===== src/rtl/satd_pkg.sv =====
// Shared widths and FSM encoding for the 4x4 SATD datapath.
// Widths are derived from the sample width so the core and its butterflies stay consistent.
package satd_pkg;

  localparam int DATA_W_DFLT = 8;

  function automatic int diff_w(input int dw);
    return dw + 1;
  endfunction

  function automatic int hrow_w(input int dw);
    return dw + 3;
  endfunction

  function automatic int had_w(input int dw);
    return dw + 5;
  endfunction

  function automatic int satd_w(input int dw);
    return dw + 8;
  endfunction

  localparam int DIFF_W = diff_w(DATA_W_DFLT);
  localparam int HROW_W = hrow_w(DATA_W_DFLT);
  localparam int HAD_W  = had_w(DATA_W_DFLT);
  localparam int SATD_W = satd_w(DATA_W_DFLT);

  typedef enum logic [1:0] {
    IDLE = 2'd0,
    HROW = 2'd1,
    VCOL = 2'd2,
    DONE = 2'd3
  } satd_state_t;

endpackage


===== src/rtl/satd_4x4_core_hadamard4.sv =====
// 4-point Hadamard butterfly, output two bits wider than input.
// Latency: combinational. Backpressure: none.
module hadamard4 #(
  parameter int IN_W = 9
) (
  input  logic signed [IN_W-1:0] x [4],
  output logic signed [IN_W+1:0] y [4]
);

  localparam int W1 = IN_W + 1;
  localparam int W2 = IN_W + 2;

  logic signed [W1-1:0] a, b, c, d;

  assign a = W1'(x[0]) + W1'(x[1]);
  assign b = W1'(x[0]) - W1'(x[1]);
  assign c = W1'(x[2]) + W1'(x[3]);
  assign d = W1'(x[2]) - W1'(x[3]);

  assign y[0] = W2'(a) + W2'(c);
  assign y[1] = W2'(b) + W2'(d);
  assign y[2] = W2'(a) - W2'(c);
  assign y[3] = W2'(b) - W2'(d);

endmodule


===== src/rtl/satd_4x4_core.sv =====
// Captures a 4x4 residual block, runs a 2-D Hadamard and reports the scaled sum of |coeffs|.
// Latency: SATD_VALID in the 10th cycle after the index-15 capture edge.
// Backpressure: none; a block completing while BUSY is dropped and flagged on SEQ_ERR.
module satd_4x4_core
  import satd_pkg::*;
#(
  parameter int DATA_W     = DATA_W_DFLT,
  parameter int SATD_SHIFT = 1
) (
  input  logic              clk,
  input  logic              rst_n,
  input  logic              ENABLE_DIFF,
  input  logic              RESET_DIFF,
  input  logic [3:0]        COUNTER,
  input  logic [DATA_W-1:0] ORIG,
  input  logic [DATA_W-1:0] PRED,
  output logic [DATA_W+7:0] SATD_OUT,
  output logic              SATD_VALID,
  output logic              BUSY,
  output logic              SEQ_ERR
);

  localparam int DW = diff_w(DATA_W);
  localparam int HW = hrow_w(DATA_W);
  localparam int AW = had_w(DATA_W);
  localparam int SW = satd_w(DATA_W);

  logic signed [DW-1:0] cap [16];
  logic signed [HW-1:0] wrk [16];

  logic [3:0]  exp_idx;
  logic        blk_bad;
  logic        snap_req;
  satd_state_t state_q, state_d;
  logic [1:0]  idx_q, idx_d;
  logic [SW-1:0] acc_q;

  logic cap_en, out_of_seq, blk_end;
  logic signed [DW-1:0] diff;

  assign cap_en     = ENABLE_DIFF && !RESET_DIFF;
  assign out_of_seq = cap_en && (COUNTER != exp_idx);
  // A block only completes if every index arrived in order, including the last one.
  assign blk_end    = cap_en && (COUNTER == 4'd15) && !blk_bad && !out_of_seq;
  assign diff       = $signed({1'b0, ORIG}) - $signed({1'b0, PRED});
  assign BUSY       = (state_q != IDLE);

  logic signed [DW-1:0] row_in  [4];
  logic signed [HW-1:0] row_out [4];
  logic signed [HW-1:0] col_in  [4];
  logic signed [AW-1:0] col_out [4];
  logic        [AW-1:0] col_abs [4];
  logic        [SW-1:0] col_sum;

  for (genvar k = 0; k < 4; k++) begin : g_sel
    assign row_in[k]  = wrk[{idx_q, 2'(k)}][DW-1:0];
    assign col_in[k]  = wrk[{2'(k), idx_q}];
    assign col_abs[k] = col_out[k][AW-1] ? -col_out[k] : col_out[k];
  end

  assign col_sum = SW'(col_abs[0]) + SW'(col_abs[1]) + SW'(col_abs[2]) + SW'(col_abs[3]);

  hadamard4 #(.IN_W(DW)) u_row_had (.x(row_in), .y(row_out));
  hadamard4 #(.IN_W(HW)) u_col_had (.x(col_in), .y(col_out));

  always_ff @(posedge clk) begin
    if (cap_en) cap[COUNTER] <= diff;
  end

  // Row results overwrite their own row so the column pass reads the same array.
  always_ff @(posedge clk) begin
    if (state_q == IDLE && snap_req) begin
      for (int i = 0; i < 16; i++) wrk[i] <= HW'(cap[i]);
    end else if (state_q == HROW) begin
      for (int c = 0; c < 4; c++) wrk[{idx_q, 2'(c)}] <= row_out[c];
    end
  end

  always_comb begin
    state_d = state_q;
    idx_d   = idx_q;
    case (state_q)
      IDLE: begin
        if (snap_req) begin
          state_d = HROW;
          idx_d   = 2'd0;
        end
      end
      HROW: begin
        idx_d = idx_q + 2'd1;
        if (idx_q == 2'd3) state_d = VCOL;
      end
      VCOL: begin
        idx_d = idx_q + 2'd1;
        if (idx_q == 2'd3) state_d = DONE;
      end
      DONE:    state_d = IDLE;
      default: state_d = IDLE;
    endcase
  end

  always_ff @(posedge clk or negedge rst_n) begin
    if (!rst_n) begin
      state_q    <= IDLE;
      idx_q      <= 2'd0;
      acc_q      <= '0;
      exp_idx    <= 4'd0;
      blk_bad    <= 1'b0;
      snap_req   <= 1'b0;
      SATD_OUT   <= '0;
      SATD_VALID <= 1'b0;
      SEQ_ERR    <= 1'b0;
    end else begin
      state_q    <= state_d;
      idx_q      <= idx_d;
      snap_req   <= blk_end;
      SEQ_ERR    <= out_of_seq || (snap_req && state_q != IDLE);
      SATD_VALID <= 1'b0;

      // Result lands on the edge into DONE so SATD_VALID is high while the FSM sits there.
      if (state_q == VCOL) begin
        if (idx_q == 2'd3) begin
          SATD_OUT   <= (acc_q + col_sum) >> SATD_SHIFT;
          SATD_VALID <= 1'b1;
          acc_q      <= '0;
        end else begin
          acc_q <= acc_q + col_sum;
        end
      end

      if (RESET_DIFF) begin
        exp_idx <= 4'd0;
        blk_bad <= 1'b0;
      end else if (ENABLE_DIFF) begin
        exp_idx <= COUNTER + 4'd1;
        if (COUNTER == 4'd0)  blk_bad <= 1'b0;
        else if (out_of_seq)  blk_bad <= 1'b1;
      end
    end
  end

endmodule

===== config.mk =====
export PLATFORM = asap7
export DESIGN_NAME = satd_4x4_core
export DESIGN_NICKNAME = d
export VERILOG_FILES = /design/src/rtl/satd_pkg.sv /design/src/rtl/satd_4x4_core_hadamard4.sv /design/src/rtl/satd_4x4_core.sv
export SDC_FILE = /design/constraint.sdc
export NUM_CORES = 1
export LEC_CHECK = 0
export BUFFER_PORTS_ARGS = -buffer_cell BUFx2_ASAP7_75t_R
export CORE_AREA = 1.2 1.2 29.8 30
export CORNER = BC
export DETAILED_ROUTE_END_ITERATION = 8
export DIE_AREA = 0 0 31 31.2
export PLACE_DENSITY = 0.7
export SETUP_SLACK_MARGIN = 10.0
export SKIP_LAST_GASP = 1
export SLEW_MARGIN = 20
export SYNTH_ARGS = -nofsm -noshare
export SYNTH_HDL_FRONTEND = slang
export SYNTH_SLANG_ARGS = --single-unit

===== constraint.sdc =====
# times in ps, capacitances in fF
create_clock -name clk -period 1190 [get_ports clk]
set_input_delay 59.5 -clock clk [delete_from_list [all_inputs] [get_ports clk]]
set_output_delay 59.5 -clock clk [all_outputs]
set_load 10 [all_outputs]

===== asap7_excerpts/config.mk =====
# From asap7/config.mk (excerpt)
# The design's config.mk overrides what is set with ?=.
export DONT_USE_CELLS          = *x1p*_ASAP7* *xp*_ASAP7*
export DONT_USE_CELLS          += SDF* ICG*
export IO_PLACER_H             ?= M4
export IO_PLACER_V             ?= M5
export PLACE_DENSITY ?= 0.60
export MIN_ROUTING_LAYER       ?= M2
export MIN_CLK_ROUTING_LAYER   ?= M4
export MAX_ROUTING_LAYER       ?= M7

===== asap7_excerpts/tech.lef =====
# From asap7/lef/asap7_tech_1x_201209.lef (excerpt)
LAYER M1
  TYPE ROUTING ;
  DIRECTION VERTICAL ;
  PITCH 0.036 ;
  WIDTH 0.018 ;
END M1
LAYER M2
  TYPE ROUTING ;
  DIRECTION HORIZONTAL ;
  WIDTH 0.018 ;
  PITCH 0.045 0.036 ;
END M2
LAYER M3
  TYPE ROUTING ;
  DIRECTION VERTICAL ;
  PITCH 0.036 ;
  WIDTH 0.018 ;
END M3
LAYER M4
  TYPE ROUTING ;
  DIRECTION HORIZONTAL ;
  PITCH 0.048 ;
  WIDTH 0.024 ;
END M4
LAYER M5
  TYPE ROUTING ;
  DIRECTION VERTICAL ;
  PITCH 0.048 ;
  WIDTH 0.024 ;
END M5
LAYER M6
  TYPE ROUTING ;
  DIRECTION HORIZONTAL ;
  PITCH 0.064 ;
  WIDTH 0.032 ;
END M6
LAYER M7
  TYPE ROUTING ;
  DIRECTION VERTICAL ;
  PITCH 0.064 ;
  WIDTH 0.032 ;
  TYPE ROUTING ;
  DIRECTION VERTICAL ;
END M7
# From asap7/lef/asap7sc7p5t_28_R_1x_220121a.lef (excerpt)
SITE asap7sc7p5t
  CLASS CORE ;
  SIZE 0.054 BY 0.270 ;
END asap7sc7p5t

===== asap7_excerpts/setRC.tcl =====
# From asap7/setRC.tcl (excerpt)
# Resistance in kohm and capacitance in fF, per um of wire. Final timing uses extracted values instead.
set_layer_rc -layer M2 -resistance 4.62311E-02 -capacitance 1.84542E-01
set_layer_rc -layer M3 -resistance 3.63251E-02 -capacitance 1.53955E-01
set_layer_rc -layer M4 -resistance 2.03083E-02 -capacitance 1.89434E-01
set_layer_rc -layer M5 -resistance 1.93005E-02 -capacitance 1.71593E-01
set_layer_rc -layer M6 -resistance 1.18619E-02 -capacitance 1.76146E-01
set_layer_rc -layer M7 -resistance 1.25311E-02 -capacitance 1.47030E-01
set_wire_rc -signal -resistance 3.23151E-02 -capacitance 1.73323E-01
set_wire_rc -clock -resistance 5.13971E-02 -capacitance 1.44549E-01

===== asap7_excerpts/cells.lib =====
/* An excerpt, not the whole library; the values are those that the flow read. It holds, for a
   selection of cell families, the type with the most instances after synthesis. It also covers part
   of the worst setup path after synthesis. Some of that path's arcs have their delay table, with
   only the index points near the path's slews and loads. Where several tables fit an arc's edges,
   the slowest sets its delay; tables that set no delay on this path are left out. The other tables
   are samples, cut to their first index points. All files have the units and conditions of the
   first. Other cells, attributes and tables are omitted. */
/* asap7/lib/NLDM/asap7sc7p5t_AO_RVT_FF_nldm_211120.lib.gz */
library (asap7sc7p5t_AO_RVT_FF_nldm_211120) {
  delay_model : table_lookup;
  capacitive_load_unit (1,ff);
  leakage_power_unit : "1pW";
  time_unit : "1ps";
  voltage_unit : "1V";
  nom_temperature : 0;
  nom_voltage : 0.77;
  operating_conditions (PVT_0P77V_0C) {
    process : 1;
    temperature : 0;
    voltage : 0.77;
  }
  lu_table_template (delay_template_7x7_x1) {
    variable_1 : input_net_transition;
    variable_2 : total_output_net_capacitance;
  }
  cell (AO21x1_ASAP7_75t_R) {
    area : 0.08748;
    leakage_power () {
      value : 82.0151;
    }
    pin (Y) {
      direction : output;
      function : "(A1 * A2) + (B)";
    }
    pin (A1) {
      direction : input;
      capacitance : 0.620008;
      rise_capacitance : 0.620008;
      fall_capacitance : 0.611597;
    }
    pin (A2) {
      direction : input;
      capacitance : 0.634173;
      rise_capacitance : 0.634173;
      fall_capacitance : 0.634001;
    }
    pin (B) {
      direction : input;
      capacitance : 0.634463;
      rise_capacitance : 0.626818;
      fall_capacitance : 0.634463;
    }
  }
  cell (AOI211x1_ASAP7_75t_R) {
    area : 0.17496;
    pin (Y) {
      direction : output;
      function : "(!A1 * !B * !C) + (!A2 * !B * !C)";
      timing () {
        related_pin : "A1";
        timing_sense : negative_unate;
        timing_type : combinational;
        cell_fall (delay_template_7x7_x1) {
          index_1 ("20, 40, 80");
          index_2 ("0.72, 1.44");
          values ( \
            "13.9119, 17.0942", \
            "16.8629, 20.3469", \
            "21.2204, 25.4828" \
          );
        }
      }
    }
    pin (A1) {
      direction : input;
      capacitance : 0.91577;
      rise_capacitance : 0.9071;
      fall_capacitance : 0.91577;
    }
    pin (A2) {
      direction : input;
      capacitance : 0.997;
      rise_capacitance : 0.981187;
      fall_capacitance : 0.997;
    }
    pin (B) {
      direction : input;
      capacitance : 0.975073;
      rise_capacitance : 0.958762;
      fall_capacitance : 0.975073;
    }
    pin (C) {
      direction : input;
      capacitance : 1.05968;
      rise_capacitance : 1.05968;
      fall_capacitance : 1.05803;
    }
  }
}
/* asap7/lib/NLDM/asap7sc7p5t_INVBUF_RVT_FF_nldm_220122.lib.gz */
library (asap7sc7p5t_INVBUF_RVT_FF_nldm_211120) {
  lu_table_template (delay_template_7x7_x1) {
    variable_1 : input_net_transition;
    variable_2 : total_output_net_capacitance;
  }
  cell (BUFx12f_ASAP7_75t_R) {
    area : 0.26244;
    pin (Y) {
      direction : output;
      function : "A";
      timing () {
        related_pin : "A";
        timing_sense : positive_unate;
        timing_type : combinational;
        cell_fall (delay_template_7x7_x1) {
          index_1 ("20, 40, 80");
          index_2 ("11.52, 23.04");
          values ( \
            "18.6264, 21.5805", \
            "23.0763, 26.1282", \
            "29.3252, 32.5475" \
          );
        }
      }
    }
    pin (A) {
      direction : input;
      capacitance : 2.60175;
      rise_capacitance : 2.60175;
      fall_capacitance : 2.59691;
    }
  }
  cell (INVx1_ASAP7_75t_R) {
    area : 0.04374;
    leakage_power () {
      value : 32.6162;
    }
    pin (Y) {
      direction : output;
      function : "!A";
    }
    pin (A) {
      direction : input;
      capacitance : 0.683716;
      rise_capacitance : 0.683678;
      fall_capacitance : 0.683716;
    }
  }
}
/* asap7/lib/NLDM/asap7sc7p5t_SIMPLE_RVT_FF_nldm_211120.lib.gz */
library (asap7sc7p5t_SIMPLE_RVT_FF_nldm_250407) {
  lu_table_template (delay_template_7x7) {
    variable_1 : input_net_transition;
    variable_2 : total_output_net_capacitance;
  }
  power_lut_template (power_template_7x7) {
    variable_1 : input_transition_time;
    variable_2 : total_output_net_capacitance;
  }
  cell (FAx1_ASAP7_75t_R) {
    area : 0.20412;
    pin (CON) {
      direction : output;
      function : "(!A * !B) + (!A * !CI) + (!B * !CI)";
      timing () {
        related_pin : "CI";
        timing_sense : negative_unate;
        timing_type : combinational;
        when : "(A * !B)";
        cell_fall (delay_template_7x7) {
          index_1 ("20, 40, 80");
          index_2 ("0.72, 1.44, 2.88");
          values ( \
            "15.3452, 18.5059, 24.4997", \
            "19.2568, 23.4233, 30.4684", \
            "24.2047, 29.6151, 38.8998" \
          );
        }
      }
    }
    pin (SN) {
      direction : output;
      function : "(A * B * !CI) + (A * !B * CI) + (!A * B * CI) + (!A * !B * !CI)";
    }
    pin (A) {
      direction : input;
      capacitance : 2.04328;
      rise_capacitance : 2.04328;
      fall_capacitance : 2.0414;
    }
    pin (B) {
      direction : input;
      capacitance : 2.24198;
      rise_capacitance : 2.23871;
      fall_capacitance : 2.24198;
    }
    pin (CI) {
      direction : input;
      capacitance : 1.65129;
      rise_capacitance : 1.64904;
      fall_capacitance : 1.65129;
    }
  }
  cell (NAND2x1_ASAP7_75t_R) {
    area : 0.08748;
    cell_leakage_power : 73.0228;
    leakage_power () {
      value : 73.0228;
    }
    pin (Y) {
      direction : output;
      function : "(!A) + (!B)";
      internal_power () {
        related_pin : "B";
        rise_power (power_template_7x7) {
          index_1 ("5, 10, 20");
          index_2 ("0.72, 1.44");
          values ( \
            "0.258992, 0.283162", \
            "0.236216, 0.257186", \
            "0.228164, 0.240709" \
          );
        }
      }
    }
    pin (A) {
      direction : input;
      capacitance : 1.07898;
      rise_capacitance : 1.07898;
      fall_capacitance : 1.04531;
    }
    pin (B) {
      direction : input;
      capacitance : 1.08055;
      rise_capacitance : 1.07894;
      fall_capacitance : 1.08055;
    }
  }
  cell (NOR3x1_ASAP7_75t_R) {
    area : 0.16038;
    pin (Y) {
      direction : output;
      function : "(!A * !B * !C)";
      timing () {
        related_pin : "C";
        timing_sense : negative_unate;
        timing_type : combinational;
        cell_rise (delay_template_7x7) {
          index_1 ("10, 20, 40");
          index_2 ("2.88, 5.76");
          values ( \
            "15.6002, 23.1155", \
            "17.5203, 25.0658", \
            "20.1755, 28.3482" \
          );
        }
      }
    }
    pin (A) {
      direction : input;
      capacitance : 1.43523;
      rise_capacitance : 1.43523;
      fall_capacitance : 1.43052;
    }
    pin (B) {
      direction : input;
      capacitance : 1.39649;
      rise_capacitance : 1.34722;
      fall_capacitance : 1.39649;
    }
    pin (C) {
      direction : input;
      capacitance : 1.3572;
      rise_capacitance : 1.30257;
      fall_capacitance : 1.3572;
    }
  }
  cell (OR3x1_ASAP7_75t_R) {
    area : 0.08748;
    pin (Y) {
      direction : output;
      function : "(A) + (B) + (C)";
      timing () {
        related_pin : "C";
        timing_sense : positive_unate;
        timing_type : combinational;
        cell_fall (delay_template_7x7) {
          index_1 ("20, 40, 80");
          index_2 ("2.88, 5.76");
          values ( \
            "29.1497, 36.5426", \
            "31.9081, 39.4055", \
            "36.1276, 43.787" \
          );
        }
      }
    }
    pin (A) {
      direction : input;
      capacitance : 0.653695;
      rise_capacitance : 0.653695;
      fall_capacitance : 0.652467;
    }
    pin (B) {
      direction : input;
      capacitance : 0.613187;
      rise_capacitance : 0.60146;
      fall_capacitance : 0.613187;
    }
    pin (C) {
      direction : input;
      capacitance : 0.646268;
      rise_capacitance : 0.633163;
      fall_capacitance : 0.646268;
    }
  }
}
/* asap7/lib/NLDM/asap7sc7p5t_SEQ_RVT_FF_nldm_220123.lib */
library (asap7sc7p5t_SEQ_RVT_FF_nldm_220123) {
  lu_table_template (delay_template_7x7) {
    variable_1 : input_net_transition;
    variable_2 : total_output_net_capacitance;
  }
  power_lut_template (passive_power_template_7x1) {
    variable_1 : input_transition_time;
  }
  cell (DFFASRHQNx1_ASAP7_75t_R) {
    area : 0.37908;
    pin (QN) {
      direction : output;
      function : "IQN";
      timing () {
        related_pin : "CLK";
        timing_sense : non_unate;
        timing_type : rising_edge;
        cell_fall (delay_template_7x7) {
          index_1 ("5, 10");
          index_2 ("2.88, 5.76, 11.52");
          values ( \
            "46.7566, 56.3899, 71.9257", \
            "48.2945, 57.9249, 73.4601" \
          );
        }
      }
    }
    pin (CLK) {
      direction : input;
      capacitance : 0.503152;
      rise_capacitance : 0.503152;
      fall_capacitance : 0.502958;
    }
    pin (D) {
      direction : input;
      capacitance : 0.623429;
      rise_capacitance : 0.623429;
      fall_capacitance : 0.620511;
    }
    pin (RESETN) {
      direction : input;
      capacitance : 0.802909;
      rise_capacitance : 0.802909;
      fall_capacitance : 0.800303;
    }
    pin (SETN) {
      direction : input;
      capacitance : 1.16446;
      rise_capacitance : 1.16211;
      fall_capacitance : 1.16446;
    }
    ff (IQN,IQNN) {
      clear : "!SETN";
      clocked_on : "CLK";
      next_state : "!D";
      preset : "!RESETN";
    }
  }
  cell (DFFHQNx1_ASAP7_75t_R) {
    area : 0.2916;
    leakage_power () {
      value : 150.698;
    }
    pin (QN) {
      direction : output;
      function : "IQN";
    }
    pin (CLK) {
      direction : input;
      capacitance : 0.52201;
      rise_capacitance : 0.517449;
      fall_capacitance : 0.52201;
      internal_power () {
        when : "(!D * !QN)";
        fall_power (passive_power_template_7x1) {
          index_1 ("5, 10, 20");
          values ( \
            "0.729938, 0.724046, 0.718802" \
          );
        }
      }
    }
    pin (D) {
      direction : input;
      capacitance : 0.62135;
      rise_capacitance : 0.62135;
      fall_capacitance : 0.619256;
    }
    ff (IQN,IQNN) {
      clocked_on : "CLK";
      next_state : "!D";
    }
  }
}

# Word-level counts from Yosys, hierarchy flattened
# Memory sizes are Yosys's and may differ from the RTL's.
# Cells that the tools add are included.
[classes]
reduce_logical = 26
addsub = 27
muxes = 38
eq_ne = 9
[op_table]
columns = ["op", "n"]
rows = [
  ["two-way mux 13 bit", 4],
  ["negation 13 bit", 4],
  ["two-way mux 11 bit", 4],
  ["OR reduction 11 bit", 4],
  ["adder 12 x 12 -> 13 bit", 2],
  ["subtractor 12 x 12 -> 13 bit", 2],
  ["adder 11 x 11 -> 12 bit", 2],
  ["two-way mux 4 bit", 6],
  ["subtractor 11 x 11 -> 12 bit", 2],
  ["adder 10 x 10 -> 11 bit", 2],
  ["subtractor 10 x 10 -> 11 bit", 2],
  ["adder 9 x 9 -> 10 bit", 2],
  ["subtractor 9 x 9 -> 10 bit", 2],
  ["two-way mux 1 bit", 17],
  ["adder 15 x 13 -> 16 bit", 1],
  ["adder 16 bit", 1],
  ["two-way mux 16 bit", 1],
  ["adder 14 x 13 -> 15 bit", 1],
  ["adder 13 x 13 -> 14 bit", 1],
  ["subtractor 8 x 8 -> 9 bit", 1],
  ["two-way mux 2 bit", 4],
  ["one-hot mux 2 bit (4 select lines)", 1],
  ["logical AND 1 bit", 7],
  ["equality test 2 bit (second input constant)", 3],
  ["other kinds (17)", 24],
]
[totals]
wordCells = 111
mem_count = 2
output_inout_bits = 19
ramBits = 320
reg_bits = 43
in_bits = 24
[mem_list]
columns = ["name", "words", "word_bits", "read_ports", "rd_ports_with_merged_regs", "wr", "line", "text"]
rows = [
  ["wrk", 16, 11, 8, 0, 16, "satd_4x4_core.sv:29", "logic signed [HW-1:0] wrk [16];"],
  ["cap", 16, 9, 16, 0, 1, "satd_4x4_core.sv:28", "logic signed [DW-1:0] cap [16];"],
]

# Depth between registers and ports, before layout
# An unclocked memory read counts as a cell.
[logic_depth]
word_depth = 10
ltp_mapped = 48

# Modules after synthesis
# A second synthesis with hierarchy kept.
[hier_totals]
cells_unflattened = 3050
hier_area_um2 = 388.120
[by_module_without_submodules]
columns = ["mod", "seq_area_each_um2", "cells_per_inst", "instances", "area_each_um2"]
rows = [
  ["satd_4x4_core", 109.612, 2202, 1, 287.838],
  ["hadamard4 at u_col_had", 0.000, 535, 1, 62.796],
  ["hadamard4 at u_row_had", 0.000, 313, 1, 37.485],
]

# Least setup slack after synthesis
# OpenSTA, ideal clock, no wires.
[synth_timing]
path_kind = "reg-to-reg"
from = "register idx_q[0]"
to = "register SATD_OUT[13]"
setup_time_ps = 14.8
path_stages_with_launch = 45
slack_ps = 147.1
path_buffers = 2
period_less_slack_ps = 1042.9
arrival_time_ps = 1028.1
required_ps = 1175.2
cell_sequence = "DFFASRHQNx1 > BUFx12f > BUFx4f > OR2x2 > OA211x2 > NOR2x1 > FAx1 > AND2x2 > AO32x1 > NOR3x1 > AOI211x1 > OR3x1 > MAJx2 > MAJx2 > INVx1 > MAJx2 > MAJx2 > FAx1 > (+9 left out) > INVx1 > AND3x1 > FAx1 > INVx1 > FAx1 > MAJx2 > MAJx2 > MAJx2 > MAJx2 > MAJx2 > MAJx2 > MAJx2 > MAJx2 > MAJx2 > MAJx2 > XNOR2x2 > NOR2x1 > AO21x1"
[synth_between]
elab_chain_len = 9
word_cells_on_any_way = 23
classes_between = "add/sub: 16; eq/ne: 1; mux: 4; reduce/logical: 1; memory: 1"
[synth_lines]
columns = ["element", "line", "text"]
rows = [
  ["from (decl)", "satd_4x4_core.sv:35", "logic [1:0] idx_q, idx_d;"],
  ["from (signal assigned)", "satd_4x4_core.sv:115", "idx_q <= idx_d;"],
  ["memory (16 x 11 bit)", "--", ""],
  ["adder 11 x 11 -> 12 bit (tied with other cells)", "satd_4x4_core_hadamard4.sv:15", "assign a = W1'(x[0]) + W1'(x[1]);"],
  ["adder 12 x 12 -> 13 bit (on tied branches)", "satd_4x4_core_hadamard4.sv:20, satd_4x4_core_hadamard4.sv:21", ""],
  ["negation 13 bit", "satd_4x4_core.sv:58", "assign col_abs[k] = col_out[k][AW-1] ? -col_out[k] : col_out[k];"],
  ["two-way mux 13 bit", "satd_4x4_core.sv:58", ""],
  ["adder 13 x 13 -> 14 bit", "satd_4x4_core.sv:61", "assign col_sum = SW'(col_abs[0]) + SW'(col_abs[1]) + SW'(col_abs[2]) + SW'(col_abs[3]);"],
  ["adder 14 x 13 -> 15 bit", "satd_4x4_core.sv:61", ""],
  ["adder 15 x 13 -> 16 bit", "satd_4x4_core.sv:61", ""],
  ["adder 16 bit", "satd_4x4_core.sv:123", "SATD_OUT <= (acc_q + col_sum) >> SATD_SHIFT;"],
  ["to (signal assigned)", "satd_4x4_core.sv:123", ""],
  ["to (decl)", "satd_4x4_core.sv:17", "output logic [DATA_W+7:0] SATD_OUT,"],
]
# Several ways; a longest one is shown, not always the timed one.
# A chain may end at the register's enable or synchronous reset.

# Final worst setup path
# Same ends and word-level chain as after synthesis.

# Cells and area after synthesis, for the excerpt's cell types
[synth_cell_usage]
columns = ["lib_cell", "n", "total_area_um2"]
rows = [
  ["INVx1", 388, 16.971],
  ["DFFHQNx1", 320, 93.312],
  ["NAND2x1", 214, 18.721],
  ["AO21x1", 197, 17.234],
  ["FAx1", 136, 27.760],
  ["DFFASRHQNx1", 43, 16.300],
  ["OR3x1", 27, 2.362],
  ["AOI211x1", 22, 3.849],
  ["BUFx12f", 4, 1.050],
  ["NOR3x1", 2, 0.321],
  ["types not in the excerpt (44)", 1409, 167.262],
  ["all cells", 2762, 365.142],
]

# Cell delays on the worst setup path before layout
# OpenSTA, ideal clock, no wires.
[synth_launch]
path_kind = "reg-to-reg"
launch_clk_at_ps = 0.0
[synth_path_arcs]
columns = ["lib_cell", "arc", "edge_in_out", "input_transition_ps", "fanout", "load_cap_fF", "arc_delay_ps"]
rows = [
  ["DFFASRHQNx1", "CLK to QN", "rise to fall", 0.0, 2, 3.92, 48.7],
  ["BUFx12f", "A to Y", "fall to fall", 31.8, 10, 13.04, 21.6],
  ["BUFx4f", "A to Y", "fall to fall", 10.9, 10, 7.18, 17.9],
  ["OR2x2", "A to Y", "fall to fall", 12.3, 2, 0.86, 17.3],
  ["OA211x2", "B to Y", "fall to fall", 6.7, 1, 1.09, 25.4],
  ["NOR2x1", "A to Y", "fall to rise", 10.4, 5, 5.34, 20.2],
  ["FAx1", "CI to CON", "rise to fall", 34.0, 3, 2.24, 25.7],
  ["AND2x2", "B to Y", "fall to fall", 35.0, 2, 1.03, 21.7],
  ["AO32x1", "A3 to Y", "fall to fall", 7.2, 1, 1.36, 24.5],
  ["NOR3x1", "C to Y", "fall to rise", 11.8, 5, 4.96, 21.4],
  ["AOI211x1", "A1 to Y", "rise to fall", 35.1, 2, 1.26, 18.7],
  ["OR3x1", "C to Y", "fall to fall", 24.5, 3, 3.25, 30.7],
  ["(+21 left out)", "--", "--", "--", "--", "--", "--"],
  ["MAJx2", "C to Y", "fall to fall", 9.2, 2, 2.16, 21.9],
  ["MAJx2", "C to Y", "fall to fall", 11.9, 1, 1.08, 20.7],
  ["MAJx2", "C to Y", "fall to fall", 9.6, 2, 2.16, 22.0],
  ["MAJx2", "C to Y", "fall to fall", 11.8, 1, 1.08, 20.6],
  ["MAJx2", "C to Y", "fall to fall", 8.8, 2, 2.16, 21.8],
  ["MAJx2", "C to Y", "fall to fall", 11.6, 1, 1.08, 20.6],
  ["MAJx2", "C to Y", "fall to fall", 8.5, 2, 2.16, 21.7],
  ["MAJx2", "C to Y", "fall to fall", 10.7, 1, 1.25, 20.7],
  ["MAJx2", "B to Y", "fall to fall", 9.3, 1, 1.08, 21.2],
  ["XNOR2x2", "A to Y", "fall to fall", 9.0, 2, 2.34, 21.7],
  ["NOR2x1", "B to Y", "fall to rise", 10.8, 1, 0.63, 7.2],
  ["AO21x1", "B to Y", "rise to rise", 9.8, 1, 0.62, 11.5],
]
[synth_capture]
arrival_time_ps = 1028.1
required_ps = 1175.2
slack_ps = 147.1

==> run_results.csv <==
group,metric,value,unit
outcome,status,"complete, no violations",
yosys,synth_cell_type_count,54,
die,rows,106,
timing,finalSetupViolCount,0,
cts,cts_root_buffer,"BUFx8",
yosys,yosysMostFrequentCell,"INVx1",
timing,tightest_slew,246,ps
global_routing,grt_pass1_wl,12600,um
critical_path,crit_buf_inv,7,
critical_path,start_kind,"flip-flop",
cts,cts_tree,"built",
routing,wl_m4,1040,um
routing,ant_nets,0,
worst_hold_path,hold_class,"in -> reg",
cts,cts_buffer_depth,3,
placement,io_buffers,41,
timing,slew_viol_final,0,
placement,gp_congestion,0.656,
critical_path,max_stage_delay,67,ps
yosys,synth_top_area_cell,"DFFHQNx1",
critical_path,endpoint_kind,"flip-flop",
cts,cts_buffers,20,
critical_path,cp_slowest_cell,"FAx1",
yosys,yosys-top-cells-count,"INVx1, DFFHQNx1, NAND2x1",
cts,cts_sinks,363,
routing,vias,25000,
run,cap_violations,0,
critical_path,worst_r2r_path_depth,40,
placement,place.detailed.hpwl,6440,um
critical_path,cp.depth,40,
routing,wl,8400,um
timing,grt_setup_unrepaired,"false",
timing,tns,0,ps
routing,wl_per_cell,2.79,um
yosys,synth_cells,2762,
critical_path,worstReg2RegStart,"idx_q[0]",
cts,ctsHtreeMaxLevel,1,
die,die_y,31.2,um
timing,hold_viol,0,
yosys,yosysSeqAreaShare,30.0,%
yosys,ys_warn_count,1,
die,die_area,967,sq um
die,initial_core_util,44.7,%
critical_path,arrival,1211,ps
cts,insertion_delay,75,ps
timing,finalClockSkew,10.6,ps
critical_path,worst-path-max-fanout,113,
die,die_w,31,um
global_routing,grt_max_degree,114,
worst_hold_path,holdPathEnd,"blk_bad",
global_routing,grt_use_total,10.2,%
die,core,816,sq um
global_routing,first_global_vias,22600,
timing,fmaxAchievable,0.865,GHz
routing,firstDrtPassIters,5,
timing,fin_crit_sh,97.1,%
yosys,ys.flop_type,"DFFHQNx1",
yosys,synthTopCellsByArea,"DFFHQNx1, FAx1, XNOR2x2, NAND2x1, OA21x2",
timing,finalCriticalPeriod,1156,ps
yosys,yosys_register_bits,363,
routing,dr.first_iter.drc_count,789,
critical_path,r2r_slack,34,ps
routing,drc,0,
worst_hold_path,holdPathStages,3,
finish,layout-drive-gt1-share,32.6,%
routing,wl_m3,4240,um
global_routing,gr-total-overflow,0,
finish,area_delta_synth_final,2.89,%
finish,antenna_cells,0,
critical_path,crit_family,"adder cells",
routing,m2Wirelength,2980,um
yosys,synth_area_per_cell,0.132,sq um
worst_hold_path,hp-start,"RESET_DIFF",
cts,path_clk_slew,17,ps
yosys,async_flop_share,11.8,%
die,pin_count,43,
yosys,syn-cell-area,365,sq um
critical_path,cp_common_cell,"MAJx2",
critical_path,r2r-end,"SATD_OUT[13]",
timing,relSlewSlack,23.1,%
routing,via_per_inst,8.30,
yosys,synth_top_area_share,25.6,%
finish,layout.nets,2887,
critical_path,required,1246,ps
critical_path,critPathKind,"reg -> reg",
## area by class of cell
type | count | area [sq um]
clock buffer | 30 | 8.30
clock inverter | 5 | 0.685
fill | 3845 | 440
inverter | 392 | 17.2
multi-input combinational | 1844 | 225
sequential | 363 | 110
tap | 266 | 7.76
tie | 44 | 1.92
timing repair buffer | 62 | 5.03
## what timing repair did
item,CTS,global route
endpoints found under the setup margin,0,3
hold buffers,2,0
endpoints found under the hold margin,1,0
setup buffers,0,2
resized for setup,0,0
## worst max path at each step
| stage | start | to |
|---|---|---|
| after detailed placement | idx_q[0] | SATD_OUT[13] |
| after CTS | idx_q[0] | SATD_OUT[13] |
| final | idx_q[0] | SATD_OUT[13] |
| after global routing | idx_q[0] | SATD_OUT[13] |
| after global placement | idx_q[0] | SATD_OUT[13] |
| after floorplan | idx_q[0] | SATD_OUT[13] |
## routing by layer
metal  part of all wire (%)  vias to the layer above  track usage (%)
M7                        0                        -                0
M6                        0                        0                0
M5                      1.6                        0             1.26
M4                       12                      130             2.77
M3                       50                     1797             21.8
M2                       36                    14100             23.6
M1                        -                     8955                -
## sequential cells by signal (all words and copies together), names as in the netlist
| register | flops |
|---|---|
| exp_idx | 4 |
| SATD_OUT | 15 |
| acc_q | 16 |
| SATD_VALID | 1 |
| SEQ_ERR | 1 |
| wrk | 176 |
| cap | 144 |
| blk_bad | 1 |
| state_q | 2 |
| idx_q | 2 |
| snap_req | 1 |
## worst register-to-register path, delay by kind of cell, from the launching register on
family                   cells  stage delay, ps
adder cells (fa/ha/maj)     19             485
buffers and inverters        7             254
AND/OR/NAND/NOR              7             184
AO/OA/AOI/OAI                5             114
XOR/XNOR                     2              50
flip-flops                   1              49
## layout by cell type (no fill, tap or decap), types with 7 or more instances in the layout
cell type,instances
OA21x2,179
AND3x1,38
XOR2x2,39
NAND2x1,214
AOI211x1,22
OR2x2,60
MAJx2,93
OA22x2,36
AO22x1,19
AOI21x1,41
DFFASRHQNx1,43
AO21x1,197
OAI21x1,43
AO211x2,37
OR3x1,27
XNOR2x1,12
BUFx3,15
OR5x1,7
OAI22x1,55
OA211x2,105
DFFHQNx1,320
XNOR2x2,117
BUFx2,46
AO221x1,102
OR4x1,11
NOR2x1,111
INVx1,387
TIEHIx1,43
FAx1,136
AND2x2,96
BUFx16f,18
## cells by family (layout without fill, tap and decap cells)
logic type | count (synthesis) | count (layout) | synth area share (%)
AOI/OAI and AO/OA | 863 | 863 | 28.9
xor gates and xnor gates | 168 | 168 | 7.43
adders and majority gates | 229 | 229 | 10.9
buffers and inverters | 553 | 489 | 8.31
DFF | 363 | 363 | 30.0
other | 2 | 44 | 0.0240
and+or+nand+nor | 584 | 584 | 14.3
## through the flow
stage / cells / worst slack, ps / utilization (%) / hold WS [ps] / area (sq um)
global route: 3006 / 10.6 / 46.0 / 5.37 / 376
finish: 3006 / 34.2 / 46.0 / 8.56 / 376
floorplan: 2804 / 147 / - / 33.0 / 367
CTS: 3000 / 25.6 / 46.0 / 3.89 / 375
detailed placement: 2963 / 38.4 / 44.9 / 34.5 / 366
global placement: 2959 / 50.9 / 44.8 / 34.6 / 366
Power is not shown: default switching activity piles up to over one toggle a cycle in this logic, so the estimate is an artifact.
